### src/rtl/uart_tx_pkg.sv
// Shared UART definitions: FSM state encodings, default oversampling
// factor and the standard stop-period lengths in TICK units.
package uart_tx_pkg;

  typedef enum logic [2:0] {
    ST_IDLE   = 3'd0,
    ST_START  = 3'd1,
    ST_DATA   = 3'd2,
    ST_PARITY = 3'd3,
    ST_STOP   = 3'd4
  } uart_state_e;

  localparam int NUM_TICKS_DEF = 16;

  // Stop-period lengths for 16x oversampling: 1, 1.5 and 2 stop bits.
  localparam int SB_1   = 16;
  localparam int SB_1P5 = 24;
  localparam int SB_2   = 32;

  function automatic int max_int(input int a, input int b);
    return (a > b) ? a : b;
  endfunction

endpackage

### src/rtl/uart_tx.sv
// UART transmitter: frames a parallel word as start / data (LSB first) /
// optional parity / stop on tx, paced by a 16x oversampled tick strobe.
//
// Handshake: tx_start is a level request. It is accepted on any clk edge
// where the FSM is idle (tx_busy low); acceptance is signalled by tx_busy
// rising on that same edge. Requests while tx_busy is high are dropped,
// not queued. tx_done pulses for one cycle on the edge that ends the stop
// period, together with tx_busy falling.
module uart_tx
  import uart_tx_pkg::*;
#(
  parameter int DBIT       = 8,
  parameter int NUM_TICKS  = NUM_TICKS_DEF,
  parameter int SB_TICK    = SB_1,
  parameter int PARITY_EN  = 0,
  parameter int PARITY_ODD = 0
) (
  input  logic            clk,
  input  logic            rst_n,
  input  logic            tick,
  input  logic            tx_start,
  input  logic [DBIT-1:0] din,
  output logic            tx,
  output logic            tx_busy,
  output logic            tx_done,
  output logic [2:0]      state_dbg
);

  localparam int TW = $clog2(max_int(NUM_TICKS, SB_TICK));
  localparam int BW = $clog2(DBIT);

  localparam logic [TW-1:0] TICK_LAST = TW'(NUM_TICKS - 1);
  localparam logic [TW-1:0] STOP_LAST = TW'(SB_TICK - 1);
  localparam logic [BW-1:0] BIT_LAST  = BW'(DBIT - 1);

  uart_state_e     state, state_n;
  logic [TW-1:0]   tick_cnt, tick_cnt_n;
  logic [BW-1:0]   bit_cnt, bit_cnt_n;
  logic [DBIT-1:0] shift, shift_n;
  logic            parity, parity_n;
  logic            tx_n, busy_n, done_n;

  assign state_dbg = state;

  // State, counters, shift register and all outputs are registered here.
  always_ff @(posedge clk or negedge rst_n) begin
    if (!rst_n) begin
      state    <= ST_IDLE;
      tick_cnt <= '0;
      bit_cnt  <= '0;
      shift    <= '0;
      parity   <= 1'b0;
      tx       <= 1'b1;
      tx_busy  <= 1'b0;
      tx_done  <= 1'b0;
    end else begin
      state    <= state_n;
      tick_cnt <= tick_cnt_n;
      bit_cnt  <= bit_cnt_n;
      shift    <= shift_n;
      parity   <= parity_n;
      tx       <= tx_n;
      tx_busy  <= busy_n;
      tx_done  <= done_n;
    end
  end

  // Next-state and next-output logic; tx is computed here so the line
  // register never glitches on a state decode.
  always_comb begin
    state_n    = state;
    tick_cnt_n = tick_cnt;
    bit_cnt_n  = bit_cnt;
    shift_n    = shift;
    parity_n   = parity;
    tx_n       = tx;
    busy_n     = tx_busy;
    done_n     = 1'b0;
    case (state)
      ST_IDLE: begin
        tx_n = 1'b1;
        // Accept does not wait for tick; a coincident tick is not counted.
        if (tx_start) begin
          shift_n    = din;
          parity_n   = (PARITY_ODD != 0) ? ~^din : ^din;
          tick_cnt_n = '0;
          bit_cnt_n  = '0;
          tx_n       = 1'b0;
          busy_n     = 1'b1;
          state_n    = ST_START;
        end
      end
      ST_START: begin
        if (tick) begin
          if (tick_cnt == TICK_LAST) begin
            tick_cnt_n = '0;
            tx_n       = shift[0];
            state_n    = ST_DATA;
          end else begin
            tick_cnt_n = tick_cnt + 1'b1;
          end
        end
      end
      ST_DATA: begin
        if (tick) begin
          if (tick_cnt == TICK_LAST) begin
            tick_cnt_n = '0;
            shift_n    = shift >> 1;
            if (bit_cnt == BIT_LAST) begin
              if (PARITY_EN != 0) begin
                tx_n    = parity;
                state_n = ST_PARITY;
              end else begin
                tx_n    = 1'b1;
                state_n = ST_STOP;
              end
            end else begin
              bit_cnt_n = bit_cnt + 1'b1;
              tx_n      = shift[1];
            end
          end else begin
            tick_cnt_n = tick_cnt + 1'b1;
          end
        end
      end
      ST_PARITY: begin
        if (tick) begin
          if (tick_cnt == TICK_LAST) begin
            tick_cnt_n = '0;
            tx_n       = 1'b1;
            state_n    = ST_STOP;
          end else begin
            tick_cnt_n = tick_cnt + 1'b1;
          end
        end
      end
      ST_STOP: begin
        tx_n = 1'b1;
        if (tick) begin
          if (tick_cnt == STOP_LAST) begin
            tick_cnt_n = '0;
            done_n     = 1'b1;
            busy_n     = 1'b0;
            state_n    = ST_IDLE;
          end else begin
            tick_cnt_n = tick_cnt + 1'b1;
          end
        end
      end
      default: begin
        tx_n    = 1'b1;
        busy_n  = 1'b0;
        state_n = ST_IDLE;
      end
    endcase
  end

endmodule
### config.mk
export PLATFORM = ihp-sg13g2
export DESIGN_NAME = uart_tx
export DESIGN_NICKNAME = d
export VERILOG_FILES = /design/src/rtl/uart_tx_pkg.sv /design/src/rtl/uart_tx.sv
export SDC_FILE = /design/constraint.sdc
export NUM_CORES = 1
export LEC_CHECK = 0
export ABC_AREA = 1
export BUFFER_PORTS_ARGS = -buffer_cell sg13g2_buf_2
export CAP_MARGIN = 20
export CORE_MARGIN = 35
export CORE_UTILIZATION = 45
export DETAILED_ROUTE_END_ITERATION = 6
export GPL_TIMING_DRIVEN = 1
export HOLD_SLACK_MARGIN = 0.06
export PLACE_DENSITY = 0.66
export SLEW_MARGIN = 20
export SYNTH_ARGS = -nofsm -noshare
export SYNTH_HDL_FRONTEND = slang
export SYNTH_SLANG_ARGS = --single-unit
### constraint.sdc
create_clock -name clk -period 1.2 [get_ports clk]
set_clock_uncertainty 0.05 [all_clocks]
set_input_delay 0.12 -clock clk [delete_from_list [all_inputs] [get_ports clk]]
set_output_delay 0.12 -clock clk [all_outputs]
set_load 0.02 [all_outputs]
==> results.md, run 1 <==
- Layout cell share with drive strength beyond 1: 21.6%
- Crit path time final: 1.08 ns
- Synth cell types: 19
- Reg area: 1030 sq um
- FILL cells: 259
- Worst setup EP type: flop
- Final ANT Viol Nets: 0
- Top-Level Pins: 18
- Avg WL per Cell: 20.2 um
- Vias in the first global route: slightly above 1000
- Clock power share: 10.1%
- Int Pwr: 1.74 mW
- Xor/xnor share of the synthesized area: 0.696%
- Sequential share of power: 56.3%
- Final period utilization: 89.7%
- Routed wl Metal3: about 1.6 mm
- Drt total wl: 3.73 mm
- Sw power: slightly below 800 uW
- Syn_area_per_cell: 14.1 sq um
- Pleak: about 130 nW
- CTS root buf: buf_2
- # diodes: 0
- Comb pwr share: between 30% and 40%
- Setup WS post-layout: 0.123 ns
- Via density: ~5.5
- Via count: 1015
- PD cells: roughly 1000 nW/um^2
- Sw Share: 30.8%
- Area Overhead vs Synth: 14.7%
- Total core area: 4350 sq um
- Die span in y: 138 um
- Worst-margin pin slew: 0.220 ns
- Post-synthesis compound-gate area fraction: 13.2%
- Reg clk slew, reported paths: 0.07 ns
- Final GP Congestion: 0.480
- DP Area: 2260 sq um
- Slowest CP cell: dfrbpq_2
- First-pass GRT wire length: 5.89 mm
- Syn Std Cell Area: around 2100 sq um
- Max-fanout violation count: 0
- Flops & latches, synth: 21
- Clk sinks: 21
- Setup Viol. Count Final: 0
- Nets: 196
- H-tree Lvls: 2
- PnR Total Power: between 2 and 3 mW
- Layout Utilization: 55.0%
- Clock Latency Late Sink: 0.21 ns
- Unrepaired setup endpoints after global routing: false
- Routed wl Metal4: 80 um
- Starting density of the core: a little under half
- WP data required: 1.23 ns
- DRT Metal2 WL: about 2.1 mm
- Crit Path Class: flop to flop
- Row cnt: 17
- CTS Buffer Depth: 2
- CP arrival: 1.10 ns
- Multi-input gate area: 918 sq um
- Hold crit path type: input pin to flop
- Area share of and/or/nand/nor cells after synthesis: 30.1%
- Largest family of logic cells by synthesized area: simple AND/OR/NAND/NOR gates
- Max Fclk: 929 MHz
- DRC: 0
- CTS tree: built
- Post-synthesis sequential area ratio: 49.3%
- Crit path top cell by count: nand2_2
- Crit-path max FO: 7
- PortBufs: 17
- GRT Overall Usage: 2.75%
- Final Instance Area: between 2000 and 2500 sq um
- Net count after synthesis: 160
- Initial antenna violation count: 0
- Num CTS Buffers: 5
- Largest net degree at the start of global routing: 9
- Full die area: 19100 sq um
- VDD IR max: 0.00940 V
- YS warnings: 1
- Post-synthesis mux area share: 0%
- HPWL Detailed: between 2 and 3 mm
- Die W: around 140 um
- Post-synthesis cell count: 148
- Tapcells: 0
- Crit start category: flop
- DRT iter0 DRCs: 37
- Slew Limit Fails: 0
- Pre-CTS WS: 0.0246 ns
- Worst stage delay on the critical path: 0.22 ns
- Total grt overflow: 0
- Max-cap violations: 0
- CP cell instances: nor2_2 -> nand2_2 -> inv_1 -> nand2_2 -> nand2_2 -> buf_2 -> nor2_1 -> a21oi_1
- Setup TNS: 0 ns
- Fin. Hold Viols: 0
- Number of detailed-route iterations in the first pass: 4
- Status: completed
- Slew headroom: between 90 and 100%
## critical path: cells and delay by family (launching register included)
kind / cells / cell delay (ns)
flops: 1 / 0.22
buf+inv: 2 / 0.19
compound gates: 1 / 0.07
simple gates: 5 / 0.41
## routing by layer
metal   GRT usage, %  vias up  part of all wire, %
Metal3          4.52       14                   42
Metal1             -      561                    -
Metal2          6.68      440                   55
Metal5             0        -                    0
Metal4             0        0                  2.1
## cell type report
| type | instances | area share (%) |
|---|---|---|
| Clock buffer | 5 | 1.90 |
| Clock inverter | 3 | 0.682 |
| Sequential cell | 21 | 43.1 |
| Timing Repair Buffer | 31 | 11.4 |
| Inverter | 19 | 4.47 |
| Multi-Input combinational cell | 106 | 38.4 |
## cell usage after synthesis
cell | count | area, sq um
nand2_1 | 35 | 254
xnor2_1 | 1 | 14.5
inv_1 | 17 | 92.5
nor2b_2 | 1 | 12.7
nand3_1 | 10 | 90.7
a22oi_1 | 1 | 10.8
inv_2 | 2 | 14.5
nand2b_1 | 5 | 45.4
nor3_1 | 3 | 27.2
a21oi_2 | 2 | 29.0
dfrbpq_1 | 21 | 1030
nor2b_1 | 3 | 27.2
nor2_2 | 1 | 10.9
buf_8 | 1 | 23.6
nor2_1 | 10 | 72.6
nand2_2 | 8 | 87.1
o21ai_1 | 15 | 136
a21oi_1 | 11 | 99.8
buf_2 | 1 | 9.07
## logic make-up (layout without fill, tap and decap cells)
family / count (synthesis) / in the layout
and+or+nand+nor: 76 / 76
buffers and inverters: 21 / 58
xor gates and xnor gates: 1 / 1
AOI/OAI and AO/OA: 29 / 29
DFF: 21 / 21
## sequential cells by signal (all words and copies together), names as in the netlist
| register | flops |
|---|---|
| bit_cnt | 3 |
| shift | 8 |
| state_dbg | 3 |
| tick_cnt | 4 |
| tx | 1 |
| tx_busy | 1 |
| tx_done | 1 |
## worst paths after layout
path                                   start       end  slack, ns  cells after the start
worst min register to register       tx_busy   tx_busy       0.25                      2
worst max register to register  state_dbg[2]  shift[0]       0.12                      8
worst min-delay path                  din[2]  shift[2]       0.08                      3
min in group asynchronous              rst_n  shift[7]       0.10                      1
max in group asynchronous              rst_n   tx_done       0.70                      2
worst max-delay path            state_dbg[2]  shift[0]       0.12                      8
## power groups by stage
stage	logic [mW]	registers (mW)	clock network, mW
2_1_floorplan	0.582	1.44	0
3_3_place_gp	0.789	1.43	0
3_5_place_dp	0.807	1.43	0
4_1_cts	0.814	1.41	0.263
5_1_grt	0.958	1.44	0.294
6_report	0.843	1.41	0.254
## per-stage QoR
step | hold WS (ns) | std cells
after floorplan | 0.167 | 148
after global placement | 0.228 | 170
after detailed placement | 0.235 | 170
after CTS | 0.0757 | 179
after global routing | 0.0683 | 185
final | 0.0836 | 185
## timing repair
item / in CTS / in global routing
endpoints found under the hold margin: 1 / 0
setup endpoints to repair: 1 / 12
pin swaps: 0 / 2
setup buffers: 0 / 6
resized for setup: 1 / 3
hold buffers: 1 / 0
## cell usage in the layout, fill, tap and decap left out
cell           Yosys  final
nand2_1           35     35
buf_2              1     23
inv_1             17     20
dfrbpq_1          21     19
o21ai_1           15     15
a21oi_1           11     11
buf_1              0     11
nor2_1            10     10
nand3_1           10     10
nand2_2            8      8
nand2b_1           5      5
nor3_1             3      3
nor2b_1            3      3
inv_2              2      2
a21oi_2            2      2
dfrbpq_2           0      2
nor2b_2            1      1
nor2_2             1      1
xnor2_1            1      1
a22oi_1            1      1
dlygate4sd3_1      0      1
buf_4              0      1
Note: power is estimated with default switching activity, not from simulation.
==> inputs of run 2 (changes only) <==
--- a/config.mk
+++ b/config.mk
@@ -13,6 +13,7 @@
 export DETAILED_ROUTE_END_ITERATION = 6
 export GPL_TIMING_DRIVEN = 1
 export HOLD_SLACK_MARGIN = 0.06
+export MAX_ROUTING_LAYER = Metal4
 export PLACE_DENSITY = 0.66
 export SLEW_MARGIN = 20
 export SYNTH_ARGS = -nofsm -noshare
==> run 2 against run 1 <==
Non-clock buffer count down 2. Final cell count down 1.1%. Die area unchanged. Via count down 0.49%. Setup slack worse by 0.015 ns. Critical endpoint unchanged. Count of clock-buffer cells in the layout unchanged. First-iteration DRC count down 5.4%. Worst hold slack better by 0.00074 ns. Clock power about the same. Sequential power about the same. Final area down 0.61%.
==> results.md, run 2 (synthesized netlist as in run 1, its figures left out) <==
- Full die area: 19100 sq um (unchanged)
- Top Registers: shift x8, tick_cnt x4
- Largest net degree at the start of global routing: 9 (unchanged)
- Setup TNS: 0 ns (unchanged)
- Drt total wl: 3.73 mm (about the same)
- HP Start: din[2]
- Largest register FFs: 8 (unchanged)
- Hold crit path type: input pin to flop
- Fin. Hold Viols: 0 (unchanged)
- Most common cell after layout, fill and taps aside: nand2_1
- Avg WL per Cell: 20.4 um (+1.0%)
- Die span in y: 138 um (unchanged)
- Status: completed
- CTS tree: built
- Area Overhead vs Synth: 14.0%
- Sw Share: 31.0% (+0.13 points)
- DRC: 0 (unchanged)
- CTS Buffer Depth: 2 (unchanged)
- R2r endpoint: shift[0]
- Clock Latency Late Sink: 0.21 ns (about the same)
- Reg clk slew, reported paths: 0.07 ns (about the same)
- CTS root buf: buf_2
- Die W: 138 um (unchanged)
- Crit Path Class: flop to flop
- Slew headroom: 91.1% (-0.12 points)
- HPWL Detailed: 2.97 mm (unchanged)
- Int Pwr: 1.73 mW (-0.23%)
- Biggest register: shift
- Clk sinks: 21 (unchanged)
- Row cnt: 17 (unchanged)
- Layout cell share with drive strength beyond 1: 21.9% (+0.24 points)
- Clock power share: 10.1% (about the same)
- Num CTS Buffers: 5 (unchanged)
- Starting density of the core: 48.0% (unchanged)
- Crit-path max FO: 7 (unchanged)
- Setup Viol. Count Final: 0 (unchanged)
- Final period utilization: 91.0% (+1.3 points)
- Via density: 5.52 (+0.59%)
- # diodes: 0 (unchanged)
- Layout Utilization: 54.7% (-0.33 points)
- Crit path time final: 1.09 ns (+0.0154 ns)
- Final ANT Viol Nets: 0 (unchanged)
- CP arrival: 1.12 ns (+0.02 ns)
- Pleak: 132 nW (+0.73%)
- Initial antenna violation count: 0 (unchanged)
- Worst hold path depth: 3 (unchanged)
- Hold endpoint: shift[2]
- PnR Total Power: 2.51 mW (about the same)
- Tightest hold margin: 0.0844 ns (+0.000743 ns)
- Sw power: 778 uW (+0.38%)
- Total core area: 4350 sq um (unchanged)
- Worst R2R Setup Slack: 0.11 ns (-0.02 ns)
- Max-cap violations: 0 (unchanged)
- WP data required: 1.23 ns (about the same)
- Sequential share of power: 56.5% (+0.2 points)
- GRT Overall Usage: 3.80% (+1.1 points)
- Comb pwr share: 33.4% (about the same)
- VDD IR max: 0.00637 V (-32%)
- Max Fclk: 916 MHz (-1.4%)
- Crit start category: flop
- Unrepaired setup endpoints after global routing: false
- DRT iter0 DRCs: 35 (-5.4%)
- Final GP Congestion: 0.590 (+23%)
- PortBufs: 17 (unchanged)
- Via count: 1010 (-0.49%)
- Top-Level Pins: 18 (unchanged)
- Most frequent cells in the layout: nand2_1, buf_2, inv_1
- Nets: 194 (-1.0%)
- Worst-margin pin slew: 0.223 ns (+0.00300 ns)
- Number of detailed-route iterations in the first pass: 4 (unchanged)
- H-tree Lvls: 2 (unchanged)
- PD cells: 1060 nW/um^2 (+0.57%)
- Vias in the first global route: 1010 (unchanged)
- R2R Path Start: state_dbg[2]
- Slew Limit Fails: 0 (unchanged)
- Tapcells: 0 (unchanged)
- Max-fanout violation count: 0 (unchanged)
- Reg2Reg Depth: 8 (unchanged)
- Total grt overflow: 0 (unchanged)
- Worst setup EP type: flop
- First-pass GRT wire length: 5.91 mm (+0.37%)
## run 2: changes by cell type in the layout (fill, tap and decap cells not counted)
cell,previous run,this run
buf_1,11,9
## run 2: worst max-delay path by stage
stage | from | end | slack [ns] | cells after the start
5_1_grt | state_dbg[2] | shift[0] | 0.01 | 8
4_1_cts | state_dbg[2] | shift[3] | 0.03 | 8
3_3_place_gp | state_dbg[0] | shift[1] | 0.07 | 8
2_1_floorplan | state_dbg[0] | shift[5] | 0.19 | 8
6_report | state_dbg[2] | shift[0] | 0.11 | 8
3_5_place_dp | state_dbg[0] | shift[0] | 0.02 | 8
## run 2: final cells by class
cell class | count | area, sq um
Fill cell | 258 | 1970
Sequential cell | 21 | 1030
Clock inverter | 3 | 16.3
Clock buffer | 5 | 45.4
Multi-Input combinational cell | 106 | 918
Timing Repair Buffer | 29 | 259
Inverter | 19 | 107
## run 2: repair_timing
| action | in CTS | in global routing |
|---|---|---|
| gates resized for setup | 1 | 3 |
| hold endpoints to repair | 1 | 0 |
| hold buffers | 1 | 0 |
| endpoints found under the setup margin | 1 | 12 |
| setup buffers | 0 | 4 |
| pin swaps | 0 | 2 |
## run 2: power groups by stage
stage                     Combinational [mW]  Clock [mW]  Sequential [mW]
after floorplan                        0.582           0             1.44
after CTS                              0.814       0.263             1.41
final                                  0.840       0.254             1.42
after global placement                 0.789           0             1.43
after global routing                   0.953       0.294             1.44
after detailed placement               0.807           0             1.43
## run 2: worst max-delay path: stages, from the launching register on
cell      delay, ns
dfrbpq_2       0.23
nor2_2         0.10
nand2_2        0.11
inv_1          0.07
nand2_2        0.09
nand2_2        0.07
buf_2          0.12
nor2_1         0.04
a21oi_1        0.07
## run 2: per-layer routing
| layer | vias up | routed length (um) | share of wire [%] | track usage [%] |
|---|---|---|---|---|
| Metal5 | - | 0 | 0 | - |
| Metal1 | 557 | - | - | - |
| Metal4 | 0 | 27 | 0.72 | 0 |
| Metal2 | 448 | 2110 | 57 | 6.70 |
| Metal3 | 5 | 1590 | 43 | 4.52 |
## run 2: stage by stage
stage | instance area [sq um] | cells | setup WS, ns
2_1_floorplan | 2090 | 148 | 0.188
5_1_grt | 2380 | 183 | 0.0103
3_3_place_gp | 2260 | 170 | 0.0672
6_report | 2380 | 183 | 0.108
3_5_place_dp | 2260 | 170 | 0.0246
4_1_cts | 2340 | 179 | 0.0264
==> inputs of run 3 (changes only) <==
--- a/config.mk
+++ b/config.mk
@@ -8,13 +8,15 @@
 export ABC_AREA = 1
 export BUFFER_PORTS_ARGS = -buffer_cell sg13g2_buf_2
 export CAP_MARGIN = 20
+export CELL_PAD_IN_SITES_DETAIL_PLACEMENT = 0
+export CELL_PAD_IN_SITES_GLOBAL_PLACEMENT = 1
 export CORE_MARGIN = 35
-export CORE_UTILIZATION = 45
+export CORE_UTILIZATION = 43
 export DETAILED_ROUTE_END_ITERATION = 6
 export GPL_TIMING_DRIVEN = 1
 export HOLD_SLACK_MARGIN = 0.06
 export MAX_ROUTING_LAYER = Metal4
-export PLACE_DENSITY = 0.66
+export PLACE_DENSITY_LB_ADDON = 0.1
 export SLEW_MARGIN = 20
 export SYNTH_ARGS = -nofsm -noshare
 export SYNTH_HDL_FRONTEND = slang
==> run 3 against run 2 <==
Final cell count down 2.2%. Highest routed layer unchanged. Sequential power about the same. Non-clock buffer count down 4. Die area up 2.3%. Maximum frequency up 2.2%. First-iteration DRC count up 11%. Largest cell class unchanged.
==> results.md, run 3 (synthesized netlist as in run 1, its figures left out) <==
- Nets: 190 (-2.1%)
- Largest net degree at the start of global routing: 9 (unchanged)
- Row cnt: 17 (unchanged)
- CTS root buf: buf_4
- Final ANT Viol Nets: 0 (unchanged)
- Post-CTS Setup Bufs: 0 (unchanged)
- Worst setup EP type: flop
- Num CTS Buffers: 5 (unchanged)
- PD cells: 1080 nW/um^2 (+2.2%)
- WP data required: 1.22 ns (about the same)
- CTS Buffer Depth: 2 (unchanged)
- Initial antenna violation count: 0 (unchanged)
- Drt total wl: 3.75 mm (+0.56%)
- VDD IR max: 0.0108 V (+70%)
- Number of detailed-route iterations in the first pass: 4 (unchanged)
- Top Registers: shift x8, tick_cnt x4
- Pleak: 141 nW (+6.9%)
- Full die area: 19500 sq um (+2.3%)
- CTS tree: built
- Slew headroom: 91.8% (+0.71 points)
- Total grt overflow: 0 (unchanged)
- GRT Overall Usage: 3.75% (-0.050 points)
- Pre-CTS WS: 0.0882 ns (+0.0637 ns)
- Crit start category: flop
- Setup WS post-layout: 0.132 ns (+0.0240 ns)
- Largest register FFs: 8 (unchanged)
- Slew Limit Fails: 0 (unchanged)
- Worst-margin pin slew: 0.206 ns (-0.0178 ns)
- Setup Viol. Count Final: 0 (unchanged)
- Max Fclk: 936 MHz (+2.2%)
- Setup TNS: 0 ns (unchanged)
- Die W: 140 um (+1.1%)
- First-pass GRT wire length: 5.85 mm (-1.1%)
- Most common cell after layout, fill and taps aside: nand2_1
- Avg WL per Cell: 20.9 um (+2.8%)
- Tapcells: 0 (unchanged)
- Vias in the first global route: 990 (-2.0%)
- Crit Path Class: flop to flop
- CP arrival: 1.09 ns (-0.03 ns)
- H-tree Lvls: 2 (unchanged)
- Area Overhead vs Synth: 13.9% (about the same)
- Layout Utilization: 53.1% (-1.5 points)
- Starting density of the core: 46.7% (-1.3 points)
- DRC: 0 (unchanged)
- DRT iter0 DRCs: 39 (+11%)
- # diodes: 0 (unchanged)
- Clk sinks: 21 (unchanged)
- Reg clk slew, reported paths: 0.04 ns (-0.03 ns)
- Die span in y: 140 um (+1.1%)
- PnR Total Power: 2.57 mW (+2.2%)
- Top-Level Pins: 18 (unchanged)
- Crit path time final: 1.07 ns (-0.0240 ns)
- Crit-path max FO: 8 (+1)
- Total core area: 4470 sq um (+2.8%)
- Max-cap violations: 0 (unchanged)
- Status: completed
- Max-fanout violation count: 0 (unchanged)
- Fin. Hold Viols: 0 (unchanged)
- Biggest register: shift
- HPWL Detailed: 2.93 mm (-1.4%)
- Clock Latency Late Sink: 0.19 ns (-0.02 ns)
- PortBufs: 17 (unchanged)
- Final period utilization: 89.0% (-2.0 points)
- Most frequent cells in the layout: nand2_1, inv_1, dfrbpq_1
- Unrepaired setup endpoints after global routing: false
- Layout cell share with drive strength beyond 1: 22.3% (+0.49 points)
- Hold crit path type: input pin to flop
- Final GP Congestion: 0.578 (-2.1%)
- Via density: 5.54 (+0.31%)
- Via count: 991 (-1.9%)
==> run 3: path summary, 6_finish.rpt <==
kind,depth (start not counted),end,start,slack (ns)
worst max-delay path,8,shift[3],state_dbg[2],0.13
worst min-delay path,3,tx_busy,tx_start,0.08
worst max register to register,8,shift[3],state_dbg[2],0.13
worst min register to register,2,tx_busy,tx_busy,0.24
max in group asynchronous,2,tick_cnt[3],rst_n,0.72
min in group asynchronous,1,shift[6],rst_n,0.13
==> run 3: report_power, final <==
| part | internal, mW | switching [mW] | total (mW) |
|---|---|---|---|
| Clock | 0.161 | 0.172 | 0.334 |
| Sequential | 1.31 | 0.105 | 1.41 |
| Combinational | 0.322 | 0.498 | 0.820 |
==> run 3: routing by layer <==
metal / track usage [%] / wire [um] / vias to the layer above
Metal1: - / - / 551
Metal2: 6.19 / 1980 / 432
Metal3: 4.80 / 1750 / 8
Metal4: 0 / 18 / 0
Metal5: - / 0 / -
==> run 3: stage by stage <==
stage	instances	hold WS, ns	cell area, sq um
4_1_cts	179	0.0692	2370
2_1_floorplan	148	0.167	2090
3_5_place_dp	170	0.236	2260
6_report	179	0.0785	2380
3_3_place_gp	170	0.240	2260
5_1_grt	179	0.0863	2380
==> run 3: cell type report <==
type	instances	area, sq um
fill	264	2100
sequential	21	1030
multi-input combinational	106	918
timing repair buffer	25	232
inverter	19	107
clock buffer	5	72.6
clock inverter	3	16.3
==> run 3: repair_timing <==
action | CTS | global route
endpoints found under the setup margin | 0 | 8
resized for setup | 0 | 3
hold endpoints to repair | 1 | 0
hold buffers | 1 | 0
==> run 3: worst max-delay path, cell delays in order (launching register included) <==
cell and delay [ns]:
dfrbpq_2 0.22, nor2_2 0.10, nand2_2 0.10, inv_1 0.07
nand2_2 0.08, nand2_2 0.09, buf_4 0.13, nand2_1 0.06
o21ai_1 0.04
